$ cat src/rtl/counter_scheduler.sv
// counter_scheduler: round-robin sharing of one interval up-counter among NUM_REQ requesters
module counter_scheduler #(
    parameter int NUM_REQ = 4,
    parameter int CNT_W   = 4
) (
    input  logic                     Clk,
    input  logic                     Reset,
    input  logic [NUM_REQ-1:0]       Req,
    input  logic [NUM_REQ*CNT_W-1:0] Len,
    output logic [NUM_REQ-1:0]       Grant,
    output logic [NUM_REQ-1:0]       Done,
    output logic [CNT_W-1:0]         Count,
    output logic                     Busy
);
    localparam int IW = $clog2(NUM_REQ);
    localparam logic [1:0] IDLE  = 2'd0;
    localparam logic [1:0] COUNT = 2'd1;
    localparam logic [1:0] DONE  = 2'd2;

    logic [1:0]         r_state;
    logic [NUM_REQ-1:0] r_grant;
    logic [NUM_REQ-1:0] r_done;
    logic [CNT_W-1:0]   r_count;
    logic [CNT_W-1:0]   r_len;
    logic [IW-1:0]      r_ptr;
    logic [IW-1:0]      r_own;
    logic               w_any;
    logic [IW-1:0]      w_win;
    logic [IW:0]        w_sum;
    logic [IW-1:0]      w_idx;
    logic [CNT_W-1:0]   w_len;
    logic [IW-1:0]      w_next_ptr;

    // Scan downward so the candidate closest to the pointer is written last and wins.
    always_comb begin
        w_any = 1'b0;
        w_win = '0;
        w_sum = '0;
        w_idx = '0;
        for (int k = NUM_REQ - 1; k >= 0; k--) begin
            w_sum = {1'b0, r_ptr} + (IW+1)'(k);
            w_idx = IW'(w_sum >= (IW+1)'(NUM_REQ) ? w_sum - (IW+1)'(NUM_REQ) : w_sum);
            if (Req[w_idx]) begin
                w_any = 1'b1;
                w_win = w_idx;
            end
        end
    end

    assign w_len      = Len[int'(w_win)*CNT_W +: CNT_W];
    assign w_next_ptr = (r_own == IW'(NUM_REQ - 1)) ? '0 : r_own + 1'b1;

    always_ff @(posedge Clk) begin
        if (!Reset) begin
            r_state <= IDLE;
            r_grant <= '0;
            r_done  <= '0;
            r_count <= '0;
            r_len   <= '0;
            r_ptr   <= '0;
            r_own   <= '0;
        end else begin
            case (r_state)
                IDLE: if (w_any) begin
                    r_state <= COUNT;
                    r_grant <= NUM_REQ'(1) << w_win;
                    r_own   <= w_win;
                    r_len   <= w_len;
                    r_count <= '0;
                end
                COUNT: if (!Req[r_own]) begin
                    r_state <= IDLE;
                    r_grant <= '0;
                    r_count <= '0;
                    r_ptr   <= w_next_ptr;
                end else if (r_count == r_len) begin
                    r_state <= DONE;
                    r_done  <= r_grant;
                end else begin
                    r_count <= r_count + 1'b1;
                end
                DONE: begin
                    r_state <= IDLE;
                    r_grant <= '0;
                    r_done  <= '0;
                    r_count <= '0;
                    r_ptr   <= w_next_ptr;
                end
                default: r_state <= IDLE;
            endcase
        end
    end

    assign Grant = r_grant;
    assign Done  = r_done;
    assign Count = r_count;
    assign Busy  = (r_state != IDLE);
endmodule

$ cat config.mk
export PLATFORM = asap7
export DESIGN_NAME = counter_scheduler
export DESIGN_NICKNAME = d
export VERILOG_FILES = /design/src/rtl/counter_scheduler.sv
export SDC_FILE = /design/constraint.sdc
export NUM_CORES = 1
export LEC_CHECK = 0
export BUFFER_PORTS_ARGS = -buffer_cell BUFx4_ASAP7_75t_R
export CAP_MARGIN = 20
export CORE_UTILIZATION = 40
export CORNER = BC
export DETAILED_ROUTE_END_ITERATION = 10
export PLACE_DENSITY = 0.64
export SYNTH_ARGS = -nofsm -noshare
export SYNTH_HDL_FRONTEND = slang
export SYNTH_SLANG_ARGS = --single-unit
$ cat constraint.sdc
# times in ps, capacitances in fF
create_clock -name Clk -period 385 [get_ports Clk]
set_input_delay 0 -clock Clk [delete_from_list [all_inputs] [get_ports Clk]]
set_output_delay 0 -clock Clk [all_outputs]
set_load 0.5 [all_outputs]
==> results of run 1 <==
## tightest hold or removal path, cell delays in order
cell and delay, ps:
BUFx2 10, BUFx4 24, OA21x2 16
## metal layers
| metal | vias to the layer above | share of wire [%] | wire (µm) |
|---|---|---|---|
| M2 | 987 | 42 | 193 |
| M6 | 0 | 0 | 0 |
| M7 | - | 0 | 0 |
| M5 | 0 | 3.0 | 14 |
| M4 | 11 | 8.4 | 39 |
| M1 | 762 | - | - |
| M3 | 83 | 46 | 215 |
## worst min-delay path by stage
stage / start / to / slack (ps)
floorplan: Len[9] / r_len[1] / 19
global placement: Reset / Count[2] / 31
detailed placement: Reset / Count[2] / 31
CTS: Reset / Count[2] / 3
global route: Reset / Count[2] / 3
finish: Reset / Count[2] / 5
## Yosys cell counts (all sizes together)
| cell type | count | area share (%) |
|---|---|---|
| INV | 23 | 4.2 |
| DFFHQN | 22 | 27 |
| AND2 | 21 | 7.7 |
| OA21 | 15 | 6.4 |
| OR4 | 13 | 5.7 |
| BUF | 10 | 3.6 |
| AND4 | 9 | 3.9 |
| AOI21 | 9 | 4.4 |
| AO21 | 7 | 2.6 |
| OA211 | 7 | 3.4 |
| NAND2 | 6 | 2.2 |
| AND3 | 5 | 1.8 |
| XNOR2 | 5 | 3.4 |
| AO221 | 4 | 2.5 |
| AOI211 | 4 | 2.9 |
| OR2 | 4 | 1.5 |
| XOR2 | 4 | 2.7 |
| AO211 | 3 | 2.9 |
| AO222 | 3 | 2.2 |
| AOI221 | 3 | 2.6 |
| OAI21 | 2 | 0.98 |
| OR3 | 2 | 0.73 |
| AND5 | 1 | 0.49 |
| AO32 | 1 | 0.49 |
| AO33 | 1 | 0.61 |
| AOI22 | 1 | 0.61 |
| NAND3 | 1 | 1.2 |
| NOR2 | 1 | 0.37 |
| OA31 | 1 | 0.92 |
## flip-flops by register name, indices dropped and copies added (netlist names)
signal and count:
r_own 2, Count 4, Grant 4, r_state 2, r_len 4, Done 4, r_ptr 2
## power by group through the flow
stage                     clock network (mW)  logic (mW)  registers (mW)
after floorplan                            0       0.108           0.115
after global placement                     0       0.122           0.121
after detailed placement                   0       0.123           0.121
after CTS                             0.0372       0.128           0.117
after global routing                  0.0390       0.133           0.118
final                                 0.0365       0.127           0.117
## cell families (layout without fill, tap and decap cells)
kind of cell    count (synthesis)  after routing  synth area share [%]
compound gates                 61             61                 33.60
buf+inv                        33             69                 7.834
xor+xnor                        9              9                 6.059
simple gates                   63             63                 25.58
flops                          22             22                 26.93
## cell type report
type	instances	share of cell area, %
multi-input combinational	133	53.70
sequential	22	22.17
timing repair buffer	43	14.26
tap	56	5.642
inverter	23	3.476
clock buffer	3	0.7557
==> impl_metrics.yaml, run 1 <==
status:
  outcome: "finished clean"
global_route:
  top_usage_layer: "M2"
  m4_usage_pct: 2.278
  use_m2_pct: 13.43
  track_usage_pct: 6.096
  globalRoutem3Util_pct: 11.72
  grt_max_degree: 19
  gr-total-overflow: 0
  grt_pass1_wl_um: 771
  grt_pass1_vias: 1730
floorplanning:
  io_pins: 35
  coreArea_um2: 57.97
  rows: 28
  dieArea_um2: 94.42
  die_w_um: 9.717
  die_h_um: 9.717
  start_util_pct: 41.10
cells_and_area:
  drive_gt1_share_pct: 50.89
  instances_no_fill: 280
  area_growth_pct: 21.48
  antenna_cells: 0
  mostFrequentLayoutCells: "BUFx4 (34), INVx1 (23), DFFHQNx1 (22)"
  fin_util_pct: 49.92
  final_nets: 248
  seq_area_um2: 6.415
  multi_input_area_um2: 15.54
  fill_cells: 318
  postLayoutCellArea_um2: 28.94
  final_common_cell: "BUFx4"
route:
  viasPerCell: 6.582
  vias: 1843
  drt-total-wl_um: 463
  drc: 0
  wl_per_cell_um: 1.654
  first_pass_iters: 2
  drtIter0Drc: 18
  final_antenna_net_count: 0
hold_path:
  hold_class: "input pin to flop"
  hold_path_depth: 3
setup_path:
  r2r-end: "r_len[3]"
  critical_path_class: "flop to flop"
  critPathCapture: "r_len[3]"
  r2r_slack_ps: 166
  path_delay_family: "compound AO/OA/AOI/OAI gates"
  worst-path-stages: 6
  critPathLaunch: "r_ptr[1]"
  cpPeakStageDelay_ps: 55
  rr_worst_depth: 6
  cp_max_fo: 8
  cp.required_ps: 414
  rr_startpoint: "r_ptr[1]"
  crit_path_frequent_cell: "AO221x1"
  start_kind: "flop"
  crit_chain: "INVx1, AO21x1, AO221x1, AO221x1, AND4x1, BUFx2"
  endpoint_kind: "flop"
  cp_num_buf_inv: 2
  cp.arrival_ps: 247
  cp_slowest_cell: "DFFHQNx1"
synthesis:
  ys_ff_latch: 22
  yosysUniqueCellTypes: 34
  avgSynthCellArea_um2: 0.1267
  synth-seq-area-share_pct: 26.93
  netlist_instances: 188
  synth.cell_area_um2: 23.82
  ys_warn_count: 1
  syn_nets: 210
timing:
  timing.fmax_ghz: 4.573
  fin_setup_tns_ps: 0
  skew_ps: 2.986
  grt_setup_unrepaired: "false"
  final-max-slew-violation-count: 0
  fin_crit_ps: 218.7
  finalCritPeriodShare_pct: 56.80
  tightest_slew_ps: 85.76
  whs_ps: 4.501
  finalSetupViolations: 0
  hold_viol_final: 0
  finalWorstSetupSlack_ps: 166.3
  worst_slew_margin_rel_pct: 73.20
clocking:
  path_clk_slew_ps: 27
  cts_max_level: 1
  cts_hold_buf: 9
  worstSkewPairLatency_ps: 35
  cts_setup_buffers: 0
  cts_made_buffers: 3
  ctsRootBufferMaster: "BUFx2"
  clk_path_buf_depth: 2
  cts_resized: 0
  cts.sinks: 22
  cts_tree: "done"
job:
  cap_violations: 0
power_and_ir_drop:
  p_switching_mw: 0.09827
  p_comb_share_pct: 45.3
  max-vdd-ir-drop_v: 0.001973
  seq_power_share_pct: 41.7
  p_leak_nw: 18.35
  p_clk_share_pct: 13.0
  swShare_pct: 34.99
  internal_power_mw: 0.1826
  fin_total_pwr_mw: 0.2809
  p_per_area_nw_per_um2: 9705
placed_design:
  placed_cells: 268
  pre_cts_slack_ps: 176.8
  place_area_um2: 28.07
  hpwl_um: 372.4
  port_buffers: 34
  place_congestion: 0.5462
(Power assumes the default switching activity.)
==> run 2, diff against run 1 <==
- clock period: 385 -> 220 ps (I/O delays scaled with it)
==> run 2 against run 1 <==
Critical path depth unchanged. Sequential share of layout area decreased by 0.39 points. Largest power group unchanged. Count of clock-buffer cells in the layout unchanged. Flip-flop and latch count unchanged. Non-clock buffer count grew 6. Worst setup slack worse by 140 ps.
==> impl_metrics.yaml, run 2 (synthesis gave the netlist of run 1 again) <==
timing:
  tightest_slew_ps: 71.84
  fin_crit_ps: 197.1
  finalCritPeriodShare_pct: 89.57
  fin_setup_tns_ps: 0
  finalSetupViolations: 0
  grt_setup_unrepaired: "false"
  skew_ps: 2.876
  final-max-slew-violation-count: 0
  worst_slew_margin_rel_pct: 77.55
  timing.fmax_ghz: 5.075
  finalWorstSetupSlack_ps: 22.94
  hold_viol_final: 0
cells_and_area:
  final_common_cell: "BUFx4"
  mostFrequentLayoutCells: "BUFx4 (34), INVx1 (23), DFFHQNx1 (22)"
  area_growth_pct: 23.68
  final_nets: 254
  postLayoutCellArea_um2: 29.47
  antenna_cells: 0
  drive_gt1_share_pct: 52.17
route:
  vias: 1881
  first_pass_iters: 3
  final_antenna_net_count: 0
  drtIter0Drc: 37
  wl_m2_um: 195
  wl_m3_um: 218
  drt-total-wl_um: 465
  viasPerCell: 6.577
  wl_per_cell_um: 1.626
  drc: 0
  dr_wl_m4_um: 38
global_route:
  grt_pass1_vias: 1732
  grt_max_degree: 19
  gr-total-overflow: 0
  grt_pass1_wl_um: 766
  track_usage_pct: 6.105
setup_path:
  r2r_slack_ps: 23
  r2r-end: "r_len[3]"
  critical_path_class: "flop to flop"
  rr_worst_depth: 6
  start_kind: "flop"
  cp_max_fo: 8
  rr_startpoint: "r_ptr[1]"
  cp.required_ps: 248
  cp.arrival_ps: 225
  endpoint_kind: "flop"
floorplanning:
  start_util_pct: 41.10
  die_h_um: 9.717
  die_w_um: 9.717
  dieArea_um2: 94.42
  coreArea_um2: 57.97
  rows: 28
  io_pins: 35
power_and_ir_drop:
  p_per_area_nw_per_um2: 16990
  max-vdd-ir-drop_v: 0.003208
  p_leak_nw: 18.90
  fin_total_pwr_mw: 0.5008
placed_design:
  place_area_um2: 28.59
  hpwl_um: 376.8
  pre_cts_slack_ps: 21.75
  place_congestion: 0.5366
  port_buffers: 34
clocking:
  cts_made_buffers: 3
  cts_tree: "done"
  path_clk_slew_ps: 28
  cts_hold_buf: 9
  worstSkewPairLatency_ps: 35
  clk_path_buf_depth: 2
  cts_max_level: 1
  cts_setup_buffers: 0
  ctsRootBufferMaster: "BUFx2"
  cts_resized: 0
  cts.sinks: 22
hold_path:
  hold_path.startpoint: "Reset"
  hold_end: "Done[1]"
  hold_path_depth: 3
  hold_class: "input pin to flop"
job:
  cap_violations: 0
status:
  outcome: "finished clean"
run 2: power breakdown:
part | switching, mW | internal [mW] | total (mW)
Sequential | 0.0222 | 0.178 | 0.201
Combinational | 0.106 | 0.129 | 0.236
Clock | 0.0458 | 0.0188 | 0.0646
run 2: how the worst max path moves through the flow:
stage	slack, ps	endpoint	from	depth (start not counted)
2_1_floorplan	23	r_len[1]	r_ptr[1]	6
3_3_place_gp	23	Done[2]	Count[0]	5
3_5_place_dp	22	Done[2]	Count[1]	5
4_1_cts	23	Done[2]	Count[1]	5
5_1_grt	17	r_len[3]	r_ptr[1]	6
6_report	23	r_len[3]	r_ptr[1]	6
run 2: final cells by class:
cell class	instances	area [µm²]
clock buffer	3	0.2187
fill	337	28.50
inverter	23	1.006
multi-input combinational	133	15.54
sequential	22	6.415
tap	56	1.633
timing repair buffer	49	4.651
run 2: worst max-delay path: stages, from the launching register on:
cell and delay [ps]:
DFFHQNx1 46, BUFx3 19, AND3x1 26, AO221x1 33, AO221x1 27, AND4x1 22
BUFx2 13
run 2: stage by stage:
step,cells,hold slack [ps],util [%]
after floorplan,188,19.31,-
after global placement,274,31.45,49.32
after detailed placement,274,31.44,49.32
after CTS,286,2.829,50.83
after global routing,286,3.215,50.83
final,286,2.831,50.83
run 2: per-layer routing:
metal  vias up  global-route usage [%]  share of wire (%)
M4          11                   2.109                8.2
M2        1003                   13.52                 42
M1         774                       -                  -
M3          93                   11.94                 47
M7           -                       0                  0
M5           0                   2.067                2.8
M6           0                       0                  0
==> run 3, diff against run 2 <==
- ABC_AREA: not set -> 1
==> run 3 against run 2 <==
Critical endpoint is now r_len[1]. Die area fell by 0.10%. Sequential share of layout area is 2.2 points lower. Maximum frequency down 12%. Register-to-register slack got worse by 28 ps. Core utilization increased by 5.9 points. The run now ends with negative setup slack unresolved. Non-clock buffer count increased by 30. Combinational power grew to 3.6 times the previous value.
==> impl_metrics.yaml, run 3 <==
clocking:
  ctsRootBufferMaster: "BUFx2"
  cts_max_level: 1
  cts_made_buffers: 3
  worstSkewPairLatency_ps: 36
  clk_path_buf_depth: 2
  cts_tree: "done"
  path_clk_slew_ps: 30
  cts.sinks: 22
placed_design:
  port_buffers: 34
  pre_cts_slack_ps: -13.98
  hpwl_um: 348.8
  place_area_um2: 30.41
  place_congestion: 0.5136
  placed_cells: 319
route:
  drc: 0
  viasPerCell: 5.387
  wl_m3_um: 205
  first_pass_iters: 2
  dr_wl_m4_um: 28
  vias: 1880
  wl_m2_um: 210
  wl_per_cell_um: 1.315
  drt-total-wl_um: 459
  final_antenna_net_count: 0
  drtIter0Drc: 11
timing:
  worst_slew_margin_rel_pct: 77.04
  grt_setup_unrepaired: "true"
  finalSetupViolations: 6
  skew_ps: 3.074
  fin_crit_ps: 224.7
  hold_viol_final: 0
  final-max-slew-violation-count: 0
  timing.fmax_ghz: 4.451
  finalWorstSetupSlack_ps: -4.689
  whs_ps: 1.421
  finalCritPeriodShare_pct: 102.1
  tightest_slew_ps: 73.46
global_route:
  track_usage_pct: 5.982
  grt_pass1_vias: 1771
  grt_pass1_wl_um: 766
  gr-total-overflow: 0
  grt_max_degree: 14
synthesis:
  yosysUniqueCellTypes: 26
  synthTopCellsByCount: "INVx1 (32), NAND2x1 (31), NOR2x1 (30), DFFHQNx1 (22), AOI21x1 (18)"
  synth.largest_area_cell: "DFFHQNx1"
  synth.cell_area_um2: 23.80
  avgSynthCellArea_um2: 0.1117
  synth.most_common_cell: "INVx1"
  yosysTopAreaCellShare_pct: 26.96
  synthFlopType: "DFFHQNx1"
  ys_ff_latch: 22
  ys_warn_count: 1
  synth-seq-area-share_pct: 26.96
  async_flop_share_pct: 0
  syn_nets: 235
  netlist_instances: 213
  synth_area_leaders: "DFFHQNx1 (27%), NAND2x1 (11%), NOR2x1 (11%)"
setup_path:
  start_kind: "flop"
  critical_path_class: "flop to flop"
  cp.required_ps: 246
  r2r-end: "r_len[1]"
  cp_max_fo: 5
  rr_startpoint: "r_ptr[0]"
  critPathLaunch: "r_ptr[0]"
  r2r_slack_ps: -5
  cp.arrival_ps: 250
  endpoint_kind: "flop"
  rr_worst_depth: 12
floorplanning:
  die_h_um: 9.712
  dieArea_um2: 94.32
  io_pins: 35
  die_w_um: 9.712
  rows: 28
  start_util_pct: 41.05
  coreArea_um2: 57.97
hold_path:
  hold_class: "input pin to flop"
  hold_path.startpoint: "Reset"
  hold_path_depth: 3
  hold_end: "r_state[1]"
cells_and_area:
  fin_util_pct: 56.72
  final_nets: 316
  antenna_cells: 0
  final_common_cell: "BUFx4"
  fill_cells: 344
  area_growth_pct: 38.17
  instances_no_fill: 349
  mostFrequentLayoutCells: "BUFx4 (34), INVx1 (32), NAND2x1 (30), NOR2x1 (30), BUFx2 (22)"
  postLayoutCellArea_um2: 32.88
  drive_gt1_share_pct: 44.03
status:
  violations: "negative setup slack"
  outcome: "complete, but fails checks"
power_and_ir_drop:
  max-vdd-ir-drop_v: 0.006667
  p_per_area_nw_per_um2: 35850
  p_leak_nw: 21.58
job:
  cap_violations: 0
[run 3: changes by cell type after synthesis, sizes merged, moves of 4 or more]
cell | previous run | this run
AOI21 | 9 | 18
AO221 | 4 | 0
INV | 23 | 35
AOI211 | 4 | 0
AO21 | 7 | 12
OR4 | 13 | 0
OAI21 | 2 | 7
OA211 | 7 | 1
AND4 | 9 | 1
NOR2 | 1 | 33
AO22 | 0 | 4
BUF | 10 | 4
AND2 | 21 | 14
NAND2 | 6 | 32
[run 3: logic make-up (layout without fill, tap and decap cells)]
family / Yosys count / after routing / synth area share, %
flops: 22 / 22 / 26.96
xor+xnor: 6 / 6 / 4.167
simple gates: 87 / 87 / 33.27
buf+inv: 39 / 118 / 8.762
compound gates: 59 / 60 / 26.84
[run 3: cell type report]
cell class | instances | area [µm²] | share of cell area, %
clock inverter | 1 | 0.07290 | 0.2217
timing repair buffer | 79 | 7.450 | 22.66
inverter | 35 | 1.604 | 4.878
tap | 56 | 1.633 | 4.967
clock buffer | 3 | 0.2187 | 0.6652
sequential | 22 | 6.430 | 19.56
multi-input combinational | 153 | 15.47 | 47.05
[run 3: repair_timing]
item,CTS,global route
hold buffers,18,1
gates resized for setup,0,3
endpoints found under the hold margin,15,1
endpoints found under the setup margin,6,10
setup buffers,2,3
pin swaps,3,10
gates cloned,1,1
[run 3: metrics by stage]
step	total power, mW	TNS, ps
CTS	1.154	-8.276
detailed placement	1.054	-67.08
floorplan	0.8542	-46.65
finish	1.179	-18.56
global route	1.225	-80.88
global placement	1.053	-51.18
[run 3: layer usage]
layer / GRT usage (%) / part of all wire [%]
M2: 14.27 / 46
M3: 10.81 / 45
M4: 2.151 / 6.1
M5: 1.979 / 3.3
M6: 0 / 0
M7: 0 / 0
[run 3: critical path: stages, from the launching register on]
cell	delay, ps
DFFHQNx2	50
BUFx6f	19
NAND2x1	14
INVx1	7
OA21x2	21
NOR2x2	11
AND2x2	16
AOI21x1	14
BUFx6f	18
BUFx3	14
AOI21x1	10
NOR2x1	10
AOI21x1	9
[run 3: how the worst max path moves through the flow]
| stage | end | depth (start not counted) |
|---|---|---|
| 2_1_floorplan | r_len[0] | 10 |
| 3_3_place_gp | r_len[0] | 13 |
| 3_5_place_dp | r_len[0] | 13 |
| 4_1_cts | r_len[1] | 13 |
| 5_1_grt | r_len[1] | 12 |
| 6_report | r_len[1] | 12 |
[run 3: report_power, final]
| group | switching, mW | internal [mW] |
|---|---|---|
| Sequential | 0.0330 | 0.224 |
| Clock | 0.0511 | 0.0214 |
| Combinational | 0.428 | 0.421 |
